This run uses the ASAP7 PDK with modified .lib files. The gates' delay, capacitance and power values were changed, so the results differ from those of the original ASAP7. The other PDK files (.lef, .gds, wire RC) are unchanged.

File: src/rtl/fetch_pkg.sv
// fetch_pkg: shared widths, NOP encoding and the {pc, instruction} entry type for the fetch stage
package fetch_pkg;
    localparam int XLEN = 32;
    localparam int INSTR_BYTES = 4;
    localparam logic [31:0] NOP_INSTR = 32'h0000_0013;
    typedef struct packed {
        logic [XLEN-1:0] pc;
        logic [XLEN-1:0] instruction;
    } fetch_entry_t;
endpackage

File: src/rtl/fetch_fifo.sv
// fetch_fifo: DEPTH-entry FIFO of fetch_entry_t with synchronous reset and flush
// clk_i/rst_i: clock, sync active-high reset; flush_i: drop all entries
// push_i/data_i: write; pop_i/data_o: head read (combinational); count_o/full_o/empty_o: occupancy
module fetch_fifo import fetch_pkg::*; #(
    parameter int DEPTH = 4
) (
    input  logic                       clk_i,
    input  logic                       rst_i,
    input  logic                       flush_i,
    input  logic                       push_i,
    input  fetch_entry_t               data_i,
    input  logic                       pop_i,
    output fetch_entry_t               data_o,
    output logic [$clog2(DEPTH):0]     count_o,
    output logic                       full_o,
    output logic                       empty_o
);
    localparam int AW = $clog2(DEPTH);
    fetch_entry_t mem_q [DEPTH];
    logic [AW-1:0] rd_q, wr_q;
    logic [AW:0]   count_q, count_d;
    assign count_d = count_q + (AW+1)'(push_i) - (AW+1)'(pop_i);
    always_ff @(posedge clk_i) begin
        if (rst_i || flush_i) begin
            rd_q    <= '0;
            wr_q    <= '0;
            count_q <= '0;
        end else begin
            if (push_i) wr_q <= wr_q + 1'b1;
            if (pop_i) rd_q <= rd_q + 1'b1;
            count_q <= count_d;
        end
    end
    // Storage has no reset; occupancy alone decides what is valid.
    always_ff @(posedge clk_i) begin
        if (push_i && !rst_i && !flush_i) mem_q[wr_q] <= data_i;
    end
    assign data_o  = mem_q[rd_q];
    assign count_o = count_q;
    assign full_o  = count_q == (AW+1)'(DEPTH);
    assign empty_o = count_q == '0;
endmodule

File: src/rtl/instruction_fetch_buffer.sv
// instruction_fetch_buffer: fetch PC owner feeding a decoupled {pc, instruction} queue to decode
// clk/reset: clock, sync active-high reset; initial_address: PC loaded on reset
// redirect_valid/redirect_address: flush and restart fetch at a new (word-aligned) PC
// mem_address/mem_instruction: external combinational instruction memory port
// out_valid/out_ready/out_pc/out_instruction: head of the queue towards decode
module instruction_fetch_buffer import fetch_pkg::*; #(
    parameter int DEPTH = 4,
    parameter int XLEN  = fetch_pkg::XLEN
) (
    input  logic            clk,
    input  logic            reset,
    input  logic [XLEN-1:0] initial_address,
    input  logic            redirect_valid,
    input  logic [XLEN-1:0] redirect_address,
    output logic [XLEN-1:0] mem_address,
    input  logic [XLEN-1:0] mem_instruction,
    output logic            out_valid,
    input  logic            out_ready,
    output logic [XLEN-1:0] out_pc,
    output logic [XLEN-1:0] out_instruction
);
    logic [XLEN-1:0] fetch_pc_q, fetch_pc_d;
    logic [$clog2(DEPTH):0] count;
    logic full, empty, push, pop;
    fetch_entry_t wr_entry, head;
    assign pop  = out_valid && out_ready;
    // A pop frees a slot on the same edge, so a full queue still accepts a fetch.
    assign push = !redirect_valid && (!full || pop);
    always_comb begin
        fetch_pc_d = redirect_valid ? {redirect_address[XLEN-1:2], 2'b00}
                   : push           ? fetch_pc_q + XLEN'(INSTR_BYTES)
                   :                  fetch_pc_q;
    end
    always_ff @(posedge clk) begin
        fetch_pc_q <= reset ? {initial_address[XLEN-1:2], 2'b00} : fetch_pc_d;
    end
    assign wr_entry = '{pc: fetch_pc_q, instruction: mem_instruction};
    fetch_fifo #(.DEPTH(DEPTH)) u_fifo (
        .clk_i   (clk),
        .rst_i   (reset),
        .flush_i (redirect_valid),
        .push_i  (push),
        .data_i  (wr_entry),
        .pop_i   (pop),
        .data_o  (head),
        .count_o (count),
        .full_o  (full),
        .empty_o (empty)
    );
    assign mem_address     = fetch_pc_q;
    assign out_valid       = count != '0;
    assign out_pc          = empty ? '0 : head.pc;
    assign out_instruction = empty ? XLEN'(NOP_INSTR) : head.instruction;
endmodule

File: config.mk
export PLATFORM = asap7
export DESIGN_NAME = instruction_fetch_buffer
export DESIGN_NICKNAME = d
export VERILOG_FILES = /design/src/rtl/fetch_pkg.sv /design/src/rtl/fetch_fifo.sv /design/src/rtl/instruction_fetch_buffer.sv
export SDC_FILE = /design/constraint.sdc
export NUM_CORES = 1
export LEC_CHECK = 0
export ABC_AREA = 1
export BUFFER_PORTS_ARGS = -buffer_cell BUFx4_ASAP7_75t_R
export CORE_ASPECT_RATIO = 1.25
export CORE_MARGIN = 0.75
export CORE_UTILIZATION = 59
export CORNER = WC
export DETAILED_ROUTE_END_ITERATION = 10
export PLACE_DENSITY_LB_ADDON = 0.3
export SLEW_MARGIN = 20
export SYNTH_ARGS = -nofsm -noshare
export SYNTH_HDL_FRONTEND = slang
export SYNTH_SLANG_ARGS = --single-unit
export WC_NLDM_LIB_FILES = /design/modified/asap7sc7p5t_AO_RVT_SS_nldm_211120.lib /design/modified/asap7sc7p5t_INVBUF_RVT_SS_nldm_220122.lib /design/modified/asap7sc7p5t_OA_RVT_SS_nldm_211120.lib /design/modified/asap7sc7p5t_SIMPLE_RVT_SS_nldm_211120.lib /design/modified/asap7sc7p5t_SEQ_RVT_SS_nldm_220123.lib
File: constraint.sdc
# times in ps, capacitances in fF
create_clock -name clk -period 330 [get_ports clk]
set_clock_uncertainty 15 [all_clocks]
set_input_delay 49.5 -clock clk [delete_from_list [all_inputs] [get_ports clk]]
set_output_delay 49.5 -clock clk [all_outputs]
set_load 0.5 [all_outputs]
File: asap7_excerpts/config.mk
# From asap7/config.mk (excerpt)
# A value set with ?= is a default, which the design's own settings replace.
export DONT_USE_CELLS          = *x1p*_ASAP7* *xp*_ASAP7*
export DONT_USE_CELLS          += SDF* ICG*
export PLACE_DENSITY ?= 0.60
export MIN_ROUTING_LAYER       ?= M2
export MIN_CLK_ROUTING_LAYER   ?= M4
export MAX_ROUTING_LAYER       ?= M7
File: asap7_excerpts/tech.lef
# From asap7/lef/asap7_tech_1x_201209.lef (excerpt)
LAYER M2
  TYPE ROUTING ;
  DIRECTION HORIZONTAL ;
  WIDTH 0.018 ;
  PITCH 0.045 0.036 ;
END M2
LAYER M3
  TYPE ROUTING ;
  DIRECTION VERTICAL ;
  PITCH 0.036 ;
  WIDTH 0.018 ;
END M3
LAYER M4
  TYPE ROUTING ;
  DIRECTION HORIZONTAL ;
  PITCH 0.048 ;
  WIDTH 0.024 ;
END M4
LAYER M5
  TYPE ROUTING ;
  DIRECTION VERTICAL ;
  PITCH 0.048 ;
  WIDTH 0.024 ;
END M5
LAYER M6
  TYPE ROUTING ;
  DIRECTION HORIZONTAL ;
  PITCH 0.064 ;
  WIDTH 0.032 ;
END M6
LAYER M7
  TYPE ROUTING ;
  DIRECTION VERTICAL ;
  PITCH 0.064 ;
  WIDTH 0.032 ;
  TYPE ROUTING ;
  DIRECTION VERTICAL ;
END M7
# From asap7/lef/asap7sc7p5t_28_R_1x_220121a.lef (excerpt)
SITE asap7sc7p5t
  CLASS CORE ;
  SIZE 0.054 BY 0.270 ;
END asap7sc7p5t
File: asap7_excerpts/setRC.tcl
# From asap7/setRC.tcl (excerpt)
# kohm/um and fF/um, for estimates until the routed wires are extracted.
set_layer_rc -layer M2 -resistance 4.62311E-02 -capacitance 1.84542E-01
set_layer_rc -layer M3 -resistance 3.63251E-02 -capacitance 1.53955E-01
set_layer_rc -layer M4 -resistance 2.03083E-02 -capacitance 1.89434E-01
set_layer_rc -layer M5 -resistance 1.93005E-02 -capacitance 1.71593E-01
set_layer_rc -layer M6 -resistance 1.18619E-02 -capacitance 1.76146E-01
set_layer_rc -layer M7 -resistance 1.25311E-02 -capacitance 1.47030E-01
set_wire_rc -signal -resistance 3.23151E-02 -capacitance 1.73323E-01
set_wire_rc -clock -resistance 5.13971E-02 -capacitance 1.44549E-01
File: asap7_excerpts/modified/cells.lib
/* Modified .lib (not the original ASAP7 values) */
/* An excerpt, not the whole library; the values are the modified ones that the flow read. It holds,
   for a selection of cell families, the type with the most total area after synthesis (run 1). Some
   cells of the worst setup path after layout (run 1) are included. Some of that path's arcs have
   their delay table, with only the index points near the path's slews and loads. Where several
   tables fit an arc's edges, the slowest sets its delay; tables that set no delay on this path are
   left out. The other tables are samples, cut to their first index points. Units and nominal
   conditions, the same in each file, are given once. Everything else is left out. */
/* /design/modified/asap7sc7p5t_AO_RVT_SS_nldm_211120.lib (modified) */
library (asap7sc7p5t_AO_RVT_SS_nldm_211120) {
  delay_model : table_lookup;
  capacitive_load_unit (1,ff);
  leakage_power_unit : "1pW";
  time_unit : "1ps";
  voltage_unit : "1V";
  input_threshold_pct_fall : 50;
  input_threshold_pct_rise : 50;
  nom_voltage : 0.63;
  output_threshold_pct_fall : 50;
  output_threshold_pct_rise : 50;
  slew_lower_threshold_pct_fall : 10;
  slew_lower_threshold_pct_rise : 10;
  slew_upper_threshold_pct_fall : 90;
  slew_upper_threshold_pct_rise : 90;
  lu_table_template (delay_template_7x7_x1) {
    variable_1 : input_net_transition;
    variable_2 : total_output_net_capacitance;
  }
  power_lut_template (power_template_7x7_x1) {
    variable_1 : input_transition_time;
    variable_2 : total_output_net_capacitance;
  }
  cell (AO21x1_ASAP7_75t_R) {
    area : 0.08748;
    pin (Y) {
      direction : output;
      function : "(A1 * A2) + (B)";
      timing () {
        related_pin : "A2";
        timing_sense : positive_unate;
        timing_type : combinational;
        cell_fall (delay_template_7x7_x1) {
          index_1 ("10, 20");
          index_2 ("0.72, 1.44, 2.88, 5.76");
          values ( \
            "26.5339, 30.6152, 37.6333, 50.4785", \
            "29.1042, 33.1759, 40.2122, 53.0611" \
          );
        }
      }
      timing () {
        related_pin : "B";
        timing_sense : positive_unate;
        timing_type : combinational;
        when : "(!A1 * A2)";
        cell_fall (delay_template_7x7_x1) {
          index_1 ("10, 20");
          index_2 ("0.72, 1.44");
          values ( \
            "28.9753, 33.0885", \
            "31.0616, 35.1851" \
          );
        }
      }
    }
    pin (A1) {
      direction : input;
      capacitance : 0.44762;
    }
    pin (A2) {
      direction : input;
      capacitance : 0.459579;
    }
    pin (B) {
      direction : input;
      capacitance : 0.460353;
    }
  }
  cell (AOI21x1_ASAP7_75t_R) {
    area : 0.11664;
    leakage_power () {
      value : 1863.03;
    }
    pin (Y) {
      direction : output;
      function : "(!A1 * !B) + (!A2 * !B)";
      internal_power () {
        related_pin : "B";
        when : "(!A1 * !A2)";
        rise_power (power_template_7x7_x1) {
          index_1 ("5, 10, 20");
          index_2 ("0.36, 0.72, 1.44");
          values ( \
            "0.204665, 0.207171, 0.209609", \
            "0.201138, 0.202467, 0.205917", \
            "0.197067, 0.198376, 0.1999" \
          );
        }
      }
    }
    pin (A1) {
      direction : input;
      capacitance : 0.895621;
    }
    pin (A2) {
      direction : input;
      capacitance : 0.770256;
    }
    pin (B) {
      direction : input;
      capacitance : 0.927724;
    }
  }
}
/* /design/modified/asap7sc7p5t_INVBUF_RVT_SS_nldm_220122.lib (modified) */
library (asap7sc7p5t_INVBUF_RVT_SS_nldm_211120) {
  lu_table_template (delay_template_7x7_x1) {
    variable_1 : input_net_transition;
    variable_2 : total_output_net_capacitance;
  }
  cell (BUFx12f_ASAP7_75t_R) {
    area : 0.26244;
    leakage_power () {
      value : 14144.2;
    }
    pin (Y) {
      direction : output;
      function : "A";
      timing () {
        related_pin : "A";
        timing_sense : positive_unate;
        timing_type : combinational;
        cell_fall (delay_template_7x7_x1) {
          index_1 ("20, 40");
          index_2 ("11.52, 23.04");
          values ( \
            "29.6115, 34.8928", \
            "35.914, 41.2288" \
          );
        }
      }
    }
    pin (A) {
      direction : input;
      capacitance : 2.41513;
    }
  }
  cell (BUFx24_ASAP7_75t_R) {
    area : 0.4374;
    pin (Y) {
      direction : output;
      function : "A";
      timing () {
        related_pin : "A";
        timing_sense : positive_unate;
        timing_type : combinational;
        cell_fall (delay_template_7x7_x1) {
          index_1 ("10, 20, 40");
          index_2 ("23.04, 46.08");
          values ( \
            "38.6115, 45.2713", \
            "41.8156, 48.4855", \
            "48.7719, 55.4441" \
          );
        }
      }
    }
    pin (A) {
      direction : input;
      capacitance : 2.42607;
    }
  }
  cell (BUFx4f_ASAP7_75t_R) {
    area : 0.11664;
    pin (Y) {
      direction : output;
      function : "A";
      timing () {
        related_pin : "A";
        timing_sense : positive_unate;
        timing_type : combinational;
        cell_fall (delay_template_7x7_x1) {
          index_1 ("10, 20, 40, 80");
          index_2 ("2.88, 5.76");
          values ( \
            "25.3247, 29.4707", \
            "28.63, 32.7697", \
            "34.9426, 39.1255", \
            "44.4851, 48.9321" \
          );
        }
      }
    }
    pin (A) {
      direction : input;
      capacitance : 1.05296;
    }
  }
  cell (INVx1_ASAP7_75t_R) {
    area : 0.04374;
    leakage_power () {
      value : 523.297;
    }
    pin (Y) {
      direction : output;
      function : "!A";
      timing () {
        related_pin : "A";
        timing_sense : negative_unate;
        timing_type : combinational;
        cell_rise (delay_template_7x7_x1) {
          index_1 ("5, 10, 20");
          index_2 ("0.72, 1.44, 2.88");
          values ( \
            "7.35266, 10.8212, 17.6702", \
            "8.66207, 12.1546, 19.0114", \
            "11.2554, 14.8213, 21.6935" \
          );
        }
      }
    }
    pin (A) {
      direction : input;
      capacitance : 0.64243;
    }
  }
}
/* /design/modified/asap7sc7p5t_OA_RVT_SS_nldm_211120.lib (modified) */
library (asap7sc7p5t_OA_RVT_SS_nldm_211120) {
  lu_table_template (delay_template_7x7_x1) {
    variable_1 : input_net_transition;
    variable_2 : total_output_net_capacitance;
  }
  cell (OAI21x1_ASAP7_75t_R) {
    area : 0.11664;
    leakage_power () {
      value : 1680.1;
    }
    pin (Y) {
      direction : output;
      function : "(!A1 * !A2) + (!B)";
      timing () {
        related_pin : "A1";
        timing_sense : negative_unate;
        timing_type : combinational;
        cell_rise (delay_template_7x7_x1) {
          index_1 ("5, 10, 20");
          index_2 ("0.72, 1.44, 2.88");
          values ( \
            "12.8453, 16.8201, 24.6475", \
            "14.0445, 18.0004, 25.8841", \
            "16.6161, 20.582, 28.4802" \
          );
        }
      }
    }
    pin (A1) {
      direction : input;
      capacitance : 0.904851;
    }
    pin (A2) {
      direction : input;
      capacitance : 0.769443;
    }
    pin (B) {
      direction : input;
      capacitance : 1.02745;
    }
  }
}
/* /design/modified/asap7sc7p5t_SIMPLE_RVT_SS_nldm_211120.lib (modified) */
library (asap7sc7p5t_SIMPLE_RVT_SS_nldm_211120) {
  lu_table_template (delay_template_7x7_x1) {
    variable_1 : input_net_transition;
    variable_2 : total_output_net_capacitance;
  }
  power_lut_template (power_template_7x7_x1) {
    variable_1 : input_transition_time;
    variable_2 : total_output_net_capacitance;
  }
  cell (AND3x1_ASAP7_75t_R) {
    area : 0.08748;
    leakage_power () {
      value : 1568.11;
    }
    pin (Y) {
      direction : output;
      function : "(A * B * C)";
      timing () {
        related_pin : "A";
        timing_sense : positive_unate;
        timing_type : combinational;
        cell_rise (delay_template_7x7_x1) {
          index_1 ("5, 10, 20");
          index_2 ("0.72, 1.44, 2.88");
          values ( \
            "26.8613, 31.7477, 40.225", \
            "27.8752, 32.7329, 41.2344", \
            "30.1994, 35.0713, 43.5669" \
          );
        }
      }
    }
    pin (A) {
      direction : input;
      capacitance : 0.427961;
    }
    pin (B) {
      direction : input;
      capacitance : 0.398684;
    }
    pin (C) {
      direction : input;
      capacitance : 0.398068;
    }
  }
  cell (NAND2x1_ASAP7_75t_R) {
    area : 0.08748;
    leakage_power () {
      value : 1223.88;
    }
    pin (Y) {
      direction : output;
      function : "(!A) + (!B)";
      timing () {
        related_pin : "A";
        timing_sense : negative_unate;
        timing_type : combinational;
        cell_rise (delay_template_7x7_x1) {
          index_1 ("5, 10, 20");
          index_2 ("0.72, 1.44");
          values ( \
            "11.1712, 14.7134", \
            "12.3983, 15.9709", \
            "15.0384, 18.5894" \
          );
        }
      }
    }
    pin (A) {
      direction : input;
      capacitance : 0.758417;
    }
    pin (B) {
      direction : input;
      capacitance : 0.758044;
    }
  }
  cell (NOR2x1_ASAP7_75t_R) {
    area : 0.08748;
    leakage_power () {
      value : 1298.43;
    }
    pin (Y) {
      direction : output;
      function : "(!A * !B)";
      timing () {
        related_pin : "A";
        timing_sense : negative_unate;
        timing_type : combinational;
        cell_rise (delay_template_7x7_x1) {
          index_1 ("5, 10");
          index_2 ("0.72, 1.44, 2.88");
          values ( \
            "9.2035, 12.2726, 18.3437", \
            "10.2807, 13.3725, 19.4686" \
          );
        }
      }
      internal_power () {
        related_pin : "B";
        rise_power (power_template_7x7_x1) {
          index_1 ("5, 10");
          index_2 ("0.72, 1.44, 2.88");
          values ( \
            "0.200551, 0.203469, 0.205072", \
            "0.195173, 0.198675, 0.201603" \
          );
        }
      }
    }
    pin (A) {
      direction : input;
      capacitance : 0.893195;
    }
    pin (B) {
      direction : input;
      capacitance : 0.907871;
    }
  }
  cell (OR3x1_ASAP7_75t_R) {
    area : 0.08748;
    leakage_power () {
      value : 1225.77;
    }
    pin (Y) {
      direction : output;
      function : "(A) + (B) + (C)";
      timing () {
        related_pin : "A";
        timing_sense : positive_unate;
        timing_type : combinational;
        cell_rise (delay_template_7x7_x1) {
          index_1 ("5, 10, 20");
          index_2 ("0.72, 1.44, 2.88");
          values ( \
            "12.513, 15.683, 21.7574", \
            "13.6474, 16.833, 22.936", \
            "15.9097, 19.0783, 25.112" \
          );
        }
      }
    }
    pin (A) {
      direction : input;
      capacitance : 0.560163;
    }
    pin (B) {
      direction : input;
      capacitance : 0.521121;
    }
    pin (C) {
      direction : input;
      capacitance : 0.521652;
    }
  }
  cell (TIELOx1_ASAP7_75t_R) {
    area : 0.04374;
    leakage_power () {
      value : 2.01995;
    }
    pin (L) {
      direction : output;
      function : "0";
    }
  }
}
/* /design/modified/asap7sc7p5t_SEQ_RVT_SS_nldm_220123.lib (modified) */
library (asap7sc7p5t_SEQ_RVT_SS_nldm_220123) {
  lu_table_template (delay_template_7x7) {
    variable_1 : input_net_transition;
    variable_2 : total_output_net_capacitance;
  }
  power_lut_template (passive_power_template_7x1) {
    variable_1 : input_transition_time;
  }
  cell (DFFHQNx1_ASAP7_75t_R) {
    area : 0.2916;
    leakage_power () {
      value : 1888.94;
    }
    pin (QN) {
      direction : output;
      function : "IQN";
    }
    pin (CLK) {
      direction : input;
      capacitance : 0.397508;
      internal_power () {
        when : "(!D * !QN)";
        fall_power (passive_power_template_7x1) {
          index_1 ("5, 10, 20");
          values ( \
            "0.361042, 0.359359, 0.356082" \
          );
        }
      }
    }
    pin (D) {
      direction : input;
      capacitance : 0.467006;
    }
    ff (IQN,IQNN) {
      clocked_on : "CLK";
      next_state : "!D";
    }
  }
  cell (DFFHQNx2_ASAP7_75t_R) {
    area : 0.30618;
    pin (QN) {
      direction : output;
      function : "IQN";
      timing () {
        related_pin : "CLK";
        timing_sense : non_unate;
        timing_type : rising_edge;
        cell_fall (delay_template_7x7) {
          index_1 ("20, 40");
          index_2 ("1.44, 2.88, 5.76");
          values ( \
            "54.8686, 60.4874, 69.2129", \
            "58.9452, 64.5578, 73.2809" \
          );
        }
      }
    }
    pin (CLK) {
      direction : input;
      capacitance : 0.398871;
    }
    pin (D) {
      direction : input;
      capacitance : 0.467321;
    }
    ff (IQN,IQNN) {
      clocked_on : "CLK";
      next_state : "!D";
    }
  }
}
(results with the modified .lib)
The excerpt's cells in the synthesized netlist (run 1)
{"cell": "DFFHQNx1", "count": 287, "total_area_um2": 83.689}
{"cell": "AOI21x1", "count": 308, "total_area_um2": 35.925}
{"cell": "NOR2x1", "count": 318, "total_area_um2": 27.819}
{"cell": "AO21x1", "count": 266, "total_area_um2": 23.270}
{"cell": "BUFx12f", "count": 28, "total_area_um2": 7.348}
{"cell": "NAND2x1", "count": 81, "total_area_um2": 7.086}
{"cell": "INVx1", "count": 120, "total_area_um2": 5.249}
{"cell": "OAI21x1", "count": 35, "total_area_um2": 4.082}
{"cell": "OR3x1", "count": 12, "total_area_um2": 1.050}
{"cell": "AND3x1", "count": 9, "total_area_um2": 0.787}
{"cell": "TIELOx1", "count": 1, "total_area_um2": 0.044}
{"cell": "types not in the excerpt (16)", "count": 185, "total_area_um2": 19.610}
{"cell": "all cells", "count": 1650, "total_area_um2": 215.959}

Cell delays on the worst setup path of the routed design (run 1)
With extracted wires. A load is pins plus wire; the timer also models wire resistance, so a delay can differ from the table's value at that load.
{"block": "layout_path_start", "path_type": "flip-flop to output port", "launch_clock_arrival_ps": 108.7}
{"cell": "DFFHQNx2", "arc": "CLK to QN", "edges": "rise to fall", "input_wire_delay_ps": 0.0, "input_transition_ps": 25.0, "fanout": 3, "load_cap_fF": 4.61, "cell_delay_ps": 66.6}
{"cell": "BUFx12f", "arc": "A to Y", "edges": "fall to fall", "input_wire_delay_ps": 0.3, "input_transition_ps": 36.0, "fanout": 6, "load_cap_fF": 17.56, "cell_delay_ps": 35.3}
{"cell": "BUFx24", "arc": "A to Y", "edges": "fall to fall", "input_wire_delay_ps": 1.9, "input_transition_ps": 24.9, "fanout": 8, "load_cap_fF": 7.37, "cell_delay_ps": 38.7}
{"cell": "AO21x1", "arc": "B to Y", "edges": "fall to fall", "input_wire_delay_ps": 2.7, "input_transition_ps": 17.4, "fanout": 1, "load_cap_fF": 0.55, "cell_delay_ps": 29.5}
{"cell": "AO21x1", "arc": "B to Y", "edges": "fall to fall", "input_wire_delay_ps": 0.0, "input_transition_ps": 12.0, "fanout": 1, "load_cap_fF": 0.58, "cell_delay_ps": 28.6}
{"cell": "AO21x1", "arc": "A2 to Y", "edges": "fall to fall", "input_wire_delay_ps": 0.0, "input_transition_ps": 12.3, "fanout": 1, "load_cap_fF": 1.61, "cell_delay_ps": 31.9}
{"cell": "BUFx4f", "arc": "A to Y", "edges": "fall to fall", "input_wire_delay_ps": 0.3, "input_transition_ps": 21.6, "fanout": 1, "load_cap_fF": 0.59, "cell_delay_ps": 25.8}
{"block": "layout_path_end", "arrival_time_ps": 370.4, "required_time_ps": 265.5, "slack_ps": -104.9}

(results with the modified .lib)
==> flow_metrics.py, run 1 <==
metrics = {
    "critical_path": {
        "crit_arrival_ps": 370,
        "end_kind": "primary output",
        "path_class": "reg2out",
        "critPathLaunchType": "flop",
        "path_max_fanout": 8,
        "reg2reg_setup_slack_ps": 0.6,
        "rr_startpoint": "u_fifo.count_o[0]",
        "cp.required_ps": 266,
    },
    "place": {
        "port_buffers": 188,
        "place_ws_ps": 3.38,
        "place.detailed.hpwl_um": 2900,
        "place_inst": 1921,
        "gp_congestion": 0.544,
    },
    "logic_synthesis": {
        "ys_types": 27,
        "synthesis.area_um2": 216,
        "ys_ff_latch": 287,
        "synthesis.instances": 1650,
        "ys_seq_area_frac": 0.388,
        "synth.avg_cell_area_um2": 0.131,
        "ys_warn_count": 1,
    },
    "drt": {
        "routed_via_density": 7.22,
        "drc": 0,
        "postRouteAntennaNets": 0,
        "avgRoutedWirePerCell_um": 2.03,
        "drt_first_iter_violations": 232,
        "via_count": 14800,
        "drt-total-wl_um": 4170,
        "firstDrtPassIters": 3,
    },
    "clocking": {
        "clk_latency_ps": 108,
        "max-clock-path-buffers": 3,
        "clkSinkCount": 287,
        "cts_tree": "done",
        "cts_buffers": 15,
        "clk_pin_slew_worst_paths_ps": 25,
        "h-tree-depth": 1,
        "cts_root_buf": "BUFx8",
    },
    "grt": {
        "grt_pass1_wl_um": 6790,
        "track_usage": 0.120,
        "grt_max_degree": 85,
        "grt_pass1_vias": 14200,
        "grt_overflow": 0,
    },
    "power": {
        "leakagePower_nw": 3090,
        "p_total_mw": 1.69,
        "p_per_area_nw_per_um2": 6790,
        "peakVddDrop_mv": 3.80,
    },
    "cells_and_area": {
        "syn2layout_area_growth_pct": 15.1,
        "num-nets-final": 1986,
        "diodes": 0,
        "utilization": 0.683,
        "final_cells": 2052,
        "drive_above_1_share": 0.224,
    },
    "timing": {
        "slew_violations": 0,
        "hold_violations": 0,
        "rsz0062_at_grt": "true",
        "layout_setup_ws_ps": -105,
        "max_freq_mhz": 2300,
        "fin_crit_ps": 435,
        "post-route-period-util": 1.32,
        "setup_violations": 62,
        "slew_headroom": 0.521,
        "worst_slew_pin_slew_ps": 153,
    },
    "die": {
        "io_pins": 197,
        "die_x_um": 18.6,
        "core_area_um2": 364,
        "die_h_um": 22.9,
        "start_util": 0.593,
        "fp-row-count": 79,
        "dieArea_um2": 426,
    },
    "run_status": {
        "violations": "setup timing",
        "outcome": "finished with violations",
    },
    "flow_run": {
        "cap_violations": 0,
    },
    "hold_path": {
        "hold_path_class": "in2reg",
        "worstHoldStart": "initial_address[24]",
    },
}
==> logic make-up (layout without fill, tap and decap cells) <==
| kind of cell | count (synthesis) | after routing | synth area share |
|---|---|---|---|
| AND/OR/NAND/NOR | 456 | 456 | 0.195 |
| other | 1 | 4 | 0.000203 |
| flip-flops | 287 | 287 | 0.388 |
| buffers and inverters | 249 | 490 | 0.0955 |
| AO/OA/AOI/OAI | 657 | 657 | 0.322 |
==> metal layers <==
metal,routed length [µm],global-route usage,vias up
M1,-,-,5922
M2,1490,0.259,8108
M3,2240,0.273,692
M4,360,0.0257,98
M5,83,0.0190,0
M6,0,0,0
M7,0,0,-
==> power breakdown <==
| part | internal, mW | switching, mW | total [mW] |
|---|---|---|---|
| Combinational | 0.188 | 0.164 | 0.354 |
| Sequential | 0.802 | 0.0800 | 0.883 |
| Clock | 0.197 | 0.254 | 0.451 |
==> registers in the layout, indices dropped and copies added, names as in the netlist, named ones only <==
name,count
u_fifo.wr_q,2
mem_address,30
u_fifo.rd_q,2
u_fifo.count_o,3
u_fifo.mem_q,248
==> final cells by class <==
class                      count  area [µm²]
inverter                     121        5.79
multi-input combinational   1113         112
fill                        1867         115
tie                            4       0.175
tap                          158        4.61
sequential                   287        83.7
clock buffer                  18        4.80
timing repair buffer         344        37.3
clock inverter                 7       0.467
==> final timing paths <==
| path | end | depth (start not counted) |
|---|---|---|
| hold reg to reg | u_fifo.mem_q[3][15] | 1 |
| hold / removal | mem_address[24] | 6 |
| setup / recovery | out_instruction[0] | 6 |
| setup reg to reg | u_fifo.mem_q[2][0] | 8 |
==> synthesized netlist by cell type, drive strengths merged <==
library cell / count / area (µm²)
AND2: 7 / 0.612
AND3: 9 / 0.787
AO21: 266 / 23.3
AO22: 19 / 2.49
AO221: 1 / 0.146
AOI21: 308 / 35.9
AOI211: 4 / 0.700
AOI22: 10 / 1.46
BUF: 128 / 15.3
DFFHQN: 287 / 83.7
INV: 121 / 5.34
NAND2: 83 / 7.38
NAND3: 11 / 1.76
NOR2: 318 / 27.8
NOR3: 14 / 2.38
OA21: 8 / 0.816
OA211: 6 / 0.700
OAI21: 35 / 4.08
OR3: 12 / 1.05
OR5: 2 / 0.233
TIELO: 1 / 0.0437
==> layout by cell type, fill, tap and decap left out, types with 4 or more instances in the layout <==
cell type / instances
AOI22x1: 10
BUFx3: 7
BUFx16f: 15
AO22x1: 19
AOI21x1: 308
OAI21x1: 35
BUFx6f: 15
OR3x1: 12
OA21x2: 8
NOR2x1: 318
NAND3x1: 10
NAND2x1: 80
AOI211x1: 4
INVx2: 26
BUFx12f: 13
AND3x1: 9
BUFx4: 165
TIELOx1: 4
BUFx10: 6
BUFx4f: 24
AO21x1: 266
AND2x2: 7
NOR3x1: 13
INVx3: 4
DFFHQNx1: 284
BUFx8: 5
OA211x2: 6
BUFx2: 108
INVx1: 95
==> worst max-delay path, cell delays in order, from the launching register on <==
cell	delay (ps)
DFFHQNx2	67
BUFx12f	35
BUFx24	39
AO21x1	30
AO21x1	29
AO21x1	32
BUFx4f	26
==> metrics by stage <==
stage | TNS [ps] | instance area [µm²] | hold slack (ps)
3_5_place_dp | 0 | 232 | 31.7
5_1_grt | -6921 | 249 | 1.45
3_3_place_gp | 0 | 232 | 30.8
4_1_cts | -6139 | 247 | 0.270
6_report | -6035 | 249 | 3.35
2_1_floorplan | 0 | 216 | 29.5
==> what timing repair did <==
action | CTS | global route
hold buffers | 94 | 0
endpoints found under the setup margin | 72 | 99
resized for setup | 48 | 36
endpoints found under the hold margin | 148 | 0
pin swaps | 9 | 9
gates cloned | 8 | 1
setup buffers | 3 | 0
No activity file was read; power rests on OpenSTA's default activity.
==> run 2: changes to the inputs <==
- ABC_AREA: 1 -> unset
(results with the modified .lib)
==> run 2 against run 1 <==
  * The flow still finishes with violations (setup timing)
  * Wire length rose by 15%
  * Via count is 8.8% higher
  * Synthesized cell count decreased by 2.1%
  * Global-route usage grew 2.4 points
  * Non-clock buffer count increased by 188
  * Final cell count grew 8.3%
  * Sequential cell count stayed put
  * Fmax is 6.7% lower
  * Clock power is 16% higher
  * Cell area grew 3.8%
  * Highest routed layer unchanged
==> flow_metrics.py, run 2 <==
metrics = {
    "power": {
        "p_clk_frac": 0.254,
        "p_int_mw": 1.49,
        "p_per_area_nw_per_um2": 7990,
        "switching_share": 0.276,
        "leakagePower_nw": 3450,
        "peakVddDrop_mv": 6.49,
        "p_total_mw": 2.06,
        "switching_power_mw": 0.568,
        "p_comb_frac": 0.291,
        "seq_power_share": 0.455,
    },
    "critical_path": {
        "cpMaxStageDelayCell": "DFFHQNx3",
        "critPathLaunchType": "flop",
        "cp.buffers_inverters": 3,
        "critical_path.top_delay_family": "buffers and inverters",
        "critical_path.max_stage_delay_ps": 73,
        "path_class": "reg2out",
        "crit_arrival_ps": 402,
        "path_cells": "BUFx3, BUFx12f, OA211x2, OA21x2, BUFx4",
        "end_kind": "primary output",
        "cp.required_ps": 266,
        "path_max_fanout": 40,
    },
    "die": {
        "fp-row-count": 76,
        "io_pins": 197,
        "core_area_um2": 339,
        "die_x_um": 18.0,
        "dieArea_um2": 400,
        "die_h_um": 22.2,
        "start_util": 0.595,
    },
    "logic_synthesis": {
        "ys_seq_area_frac": 0.415,
        "ys_warn_count": 1,
        "async_flop_share": 0,
        "synth_top_area_cell": "DFFHQNx1",
        "synth_commonest_cells": "DFFHQNx1 (287), NAND2x1 (255), OA21x2 (188)",
        "ys_types": 31,
        "synthesis.instances": 1615,
        "synth.most_common_cell": "DFFHQNx1",
        "synthFlopType": "DFFHQNx1",
        "synthesis.area_um2": 202,
        "ys_ff_latch": 287,
        "yosysTopAreaCellShare": 0.415,
        "synth.avg_cell_area_um2": 0.125,
        "ys_top_cells_by_area": "DFFHQNx1 (41%), NAND2x1 (11%), OA21x2 (9.5%), OA211x2 (7.7%), AO21x1 (6.4%)",
    },
    "place": {
        "place.detailed.hpwl_um": 2860,
        "port_buffers": 188,
        "gp_congestion": 0.552,
        "place_ws_ps": 0.0766,
        "postPlaceCellArea_um2": 225,
    },
    "flow_run": {
        "cap_violations": 0,
    },
    "grt": {
        "grt_pass1_wl_um": 7490,
        "grt_pass1_vias": 15100,
        "grt_overflow": 0,
        "track_usage": 0.143,
        "grt_max_degree": 65,
    },
    "drt": {
        "avgRoutedWirePerCell_um": 2.17,
        "drc": 0,
        "via_count": 16100,
        "firstDrtPassIters": 4,
        "drt-total-wl_um": 4810,
        "postRouteAntennaNets": 0,
        "drt_first_iter_violations": 376,
        "routed_via_density": 7.25,
    },
    "cells_and_area": {
        "diodes": 0,
        "layout_commonest_cell": "DFFHQNx1",
        "largest_register_ffs": 248,
        "design_area_um2": 258,
        "mostFrequentLayoutCells": "DFFHQNx1 (284), BUFx2 (279), NAND2x1 (254)",
        "num-nets-final": 2147,
        "regMostFlops": "u_fifo.mem_q",
        "syn2layout_area_growth_pct": 27.8,
        "drive_above_1_share": 0.514,
    },
    "run_status": {
        "violations": "setup timing",
        "outcome": "finished with violations",
    },
    "hold_path": {
        "hold_path_class": "in2reg",
    },
    "timing": {
        "slew_headroom": 0.747,
        "fin_crit_ps": 466,
        "setup_violations": 277,
        "setup-tns-final_ps": -9524,
        "hold_violations": 0,
        "rsz0062_at_grt": "true",
        "layout_setup_ws_ps": -136,
        "worst_slew_pin_slew_ps": 80.8,
        "slew_violations": 0,
        "post-route-period-util": 1.41,
        "max_freq_mhz": 2140,
    },
    "clocking": {
        "cts_buffers": 30,
        "cts_root_buf": "BUFx4",
        "clk_pin_slew_worst_paths_ps": 25,
        "h-tree-depth": 1,
        "max-clock-path-buffers": 3,
        "clkSinkCount": 287,
        "cts_tree": "done",
        "clk_latency_ps": 143,
    },
}
[run 2: power by group through the flow]
stage	clock, mW	sequential (mW)	combinational, mW
6_report	0.524	0.938	0.599
5_1_grt	0.554	0.946	0.626
4_1_cts	0.527	0.936	0.583
3_5_place_dp	0	0.956	0.521
3_3_place_gp	0	0.955	0.514
2_1_floorplan	0	0.951	0.416
[run 2: final cells by class]
| type | count | area [µm²] |
|---|---|---|
| clock buffers | 48 | 7.16 |
| clock inverters | 7 | 0.467 |
| fillers | 1499 | 81.1 |
| inverters | 165 | 8.05 |
| multi-input cells | 1027 | 101 |
| flip-flops and latches | 287 | 83.7 |
| well taps | 152 | 4.43 |
| tie cells | 4 | 0.175 |
| repair buffers | 532 | 52.9 |
[run 2: path summary, 6_finish.rpt]
check / to / from / slack, ps / cells after the start
max: out_pc[13] / flop / -136 / 5
min reg2reg: u_fifo.mem_q[0][61] / u_fifo.mem_q[0][61] / 47 / 2
max reg2reg: u_fifo.mem_q[0][50] / u_fifo.count_o[1] / -26 / 8
min: mem_address[29] / initial_address[29] / 9 / 5
[run 2: cell families (layout without fill, tap and decap cells)]
logic type	count (synthesis)	in the layout	synth area share
AO/OA/AOI/OAI	520	520	0.272
XOR/XNOR	6	6	0.00477
buffers and inverters	300	752	0.0862
flip-flops	287	287	0.415
other	1	4	0.000217
AND/OR/NAND/NOR	501	501	0.222
[run 2: per-layer routing]
layer / share of wire / GRT usage / wire length [µm]
M2: 0.34 / 0.311 / 1620
M3: 0.52 / 0.321 / 2520
M4: 0.11 / 0.0301 / 536
M5: 0.028 / 0.0304 / 137
M6: 0 / 0 / 0
M7: 0 / 0 / 0
[run 2: repair_timing]
action                                 in CTS  in global routing
setup buffers                              18                  6
pin swaps                                  18                  8
resized for setup                         162                 59
setup endpoints to repair                  93                304
gates cloned                                3                  1
hold buffers                              231                  3
endpoints found under the hold margin     164                  3
[run 2: metrics by stage]
stage                     hold slack (ps)  utilization  cells
final                                9.20        0.761   2222
after CTS                            2.47        0.754   2213
after detailed placement             46.4        0.664   1907
after global routing                0.220        0.761   2222
after floorplan                      43.6            -   1618
after global placement               46.4        0.664   1907
[run 2: worst min-delay path, delay by kind of cell]
family          cells  cell delay (ps)
compound gates      2               47
buf+inv             3               69
==> run 3: changes to the inputs <==
- TNS_END_PERCENT: unset -> 1
(results with the modified .lib)
==> run 3 against run 2 <==
  * The flow still finishes with violations (setup timing)
  * Combinational power decreased by 2%
  * Critical endpoint is now out_pc[26]
  * Highest routed layer unchanged
  * Fmax decreased by 1.3%
  * Wire length decreased by 1.2%
  * Final cell count decreased by 1.2%
  * Setup slack got worse by 6.1 ps
  * Cell area decreased by 0.86%
  * Clock power decreased by 2%
  * Sequential share of layout area increased by 0.27 points
  * Non-clock buffer count decreased by 23
  * First-iteration DRC count decreased by 2.7%
  * Register-to-register slack improved by 26 ps
==> flow_metrics.py, run 3 (same netlist as run 2, synthesis figures left out) <==
metrics = {
    "hold_path": {
        "worstHoldStart": "initial_address[2]",
        "hold_end": "mem_address[2]",
        "hold_path_class": "in2reg",
        "min_path_cells": 5,
    },
    "cells_and_area": {
        "utilization": 0.754,
        "mostFrequentLayoutCells": "DFFHQNx1 (286), BUFx2 (261), NAND2x1 (254)",
        "diodes": 0,
        "num-nets-final": 2124,
        "largest_register_ffs": 248,
        "syn2layout_area_growth_pct": 26.7,
        "regMostFlops": "u_fifo.mem_q",
        "drive_above_1_share": 0.511,
        "final_cells": 2196,
        "layout_commonest_cell": "DFFHQNx1",
    },
    "power": {
        "leakagePower_nw": 3380,
        "switching_power_mw": 0.561,
        "p_comb_frac": 0.289,
        "seq_power_share": 0.460,
        "p_total_mw": 2.04,
        "p_per_area_nw_per_um2": 7980,
        "peakVddDrop_mv": 5.01,
        "switching_share": 0.275,
        "p_clk_frac": 0.251,
        "p_int_mw": 1.48,
    },
    "die": {
        "core_area_um2": 339,
        "die_x_um": 18.0,
        "io_pins": 197,
        "start_util": 0.595,
        "dieArea_um2": 400,
        "fp-row-count": 76,
        "die_h_um": 22.2,
    },
    "timing": {
        "holdWs_ps": 9.44,
        "setup_violations": 67,
        "layout_setup_ws_ps": -142,
        "rsz0062_at_grt": "true",
        "slew_headroom": 0.716,
        "max_freq_mhz": 2120,
        "post-route-period-util": 1.43,
        "hold_violations": 0,
        "fin_crit_ps": 472,
        "slew_violations": 0,
        "worst_slew_pin_slew_ps": 90.8,
    },
    "clocking": {
        "h-tree-depth": 1,
        "clk_latency_ps": 140,
        "cts_tree": "done",
        "max-clock-path-buffers": 3,
        "cts_root_buf": "BUFx4",
        "cts_buffers": 30,
        "clk_pin_slew_worst_paths_ps": 23,
        "clkSinkCount": 287,
    },
    "critical_path": {
        "cpMostUsedCell": "BUFx12f",
        "path_class": "reg2out",
        "cp.required_ps": 266,
        "r2r_cells": 7,
        "path_cells": "BUFx12f, BUFx12f, NAND2x1, OA211x2, OA21x2, BUFx4",
        "rr_startpoint": "u_fifo.count_o[1]",
        "reg2reg_setup_slack_ps": -0.3,
        "crit_arrival_ps": 408,
        "critPathLaunchType": "flop",
        "cpMaxStageDelayCell": "DFFHQNx3",
        "critical_path.max_stage_delay_ps": 64,
        "path_max_fanout": 20,
        "end_kind": "primary output",
        "r2r-end": "u_fifo.mem_q[0][8]",
        "cp.buffers_inverters": 3,
        "critical_path.top_delay_family": "buffers and inverters",
    },
    "grt": {
        "grt_max_degree": 51,
        "grtUsagem3": 0.321,
        "grt_pass1_vias": 15000,
        "grt_pass1_wl_um": 7390,
        "track_usage": 0.142,
        "grt_use_m4": 0.0332,
        "use_m2": 0.302,
        "grt_overflow": 0,
        "busiest_layer": "M3",
    },
    "drt": {
        "routed_via_density": 7.26,
        "avgRoutedWirePerCell_um": 2.16,
        "postRouteAntennaNets": 0,
        "drc": 0,
        "firstDrtPassIters": 4,
        "drt_first_iter_violations": 366,
        "via_count": 15900,
        "drt-total-wl_um": 4750,
    },
    "place": {
        "place_inst": 1907,
        "gp_congestion": 0.556,
        "place.detailed.hpwl_um": 2850,
        "port_buffers": 188,
    },
    "run_status": {
        "outcome": "finished with violations",
        "violations": "setup timing",
    },
    "flow_run": {
        "cap_violations": 0,
    },
}
-- run 3: worst max path at each step --
stage	endpoint	slack, ps	cells past startpoint
floorplan	mem_address[31]	-13	7
global placement	out_instruction[14]	-4	5
detailed placement	out_pc[2]	-5	5
CTS	out_instruction[12]	-137	6
global route	out_pc[26]	-158	6
finish	out_pc[26]	-142	6
-- run 3: layer usage --
| layer | up-vias | part of all wire | routed length, µm |
|---|---|---|---|
| M1 | 6215 | - | - |
| M7 | - | 0 | 0 |
| M6 | 0 | 0 | 0 |
| M3 | 1087 | 0.52 | 2490 |
| M2 | 8503 | 0.34 | 1600 |
| M4 | 139 | 0.11 | 541 |
| M5 | 0 | 0.025 | 119 |
-- run 3: worst reg2reg max path, delay by kind of cell (launching register included) --
| kind | cells | stage delay [ps] |
|---|---|---|
| and+or+nand+nor | 4 | 149 |
| buffers and inverters | 2 | 71 |
| DFF | 1 | 52 |
| AOI/OAI and AO/OA | 1 | 31 |
-- run 3: timing repair --
item | CTS | global route
resized for setup | 187 | 53
setup buffers | 3 | 0
pin swaps | 46 | 16
endpoints found under the setup margin | 93 | 150
hold buffers | 226 | 4
hold endpoints to repair | 162 | 4
gates cloned | 3 | 1
-- run 3: power groups by stage --
stage / Combinational [mW] / Clock [mW] / Sequential [mW]
2_1_floorplan: 0.415 / 0 / 0.951
4_1_cts: 0.576 / 0.512 / 0.939
5_1_grt: 0.617 / 0.542 / 0.948
6_report: 0.590 / 0.512 / 0.940
3_5_place_dp: 0.520 / 0 / 0.956
3_3_place_gp: 0.513 / 0 / 0.954
-- run 3: metrics by stage --
stage,worst slack (ps),setup TNS [ps],area [µm²]
floorplan,-13.5,-518,202
global placement,-4.28,-48.6,225
detailed placement,-5.45,-53.6,225
CTS,-137,-8271,254
global route,-158,-9456,256
finish,-142,-8165,256
-- run 3: area by class of cell --
| class | count | area, µm² |
|---|---|---|
| inverters | 165 | 8.24 |
| clock buffers | 47 | 6.98 |
| clock inverters | 5 | 0.292 |
| multi-input cells | 1027 | 101 |
| flip-flops and latches | 287 | 83.7 |
| tie cells | 4 | 0.175 |
| repair buffers | 509 | 50.9 |
| well taps | 152 | 4.43 |
| fillers | 1518 | 83.3 |
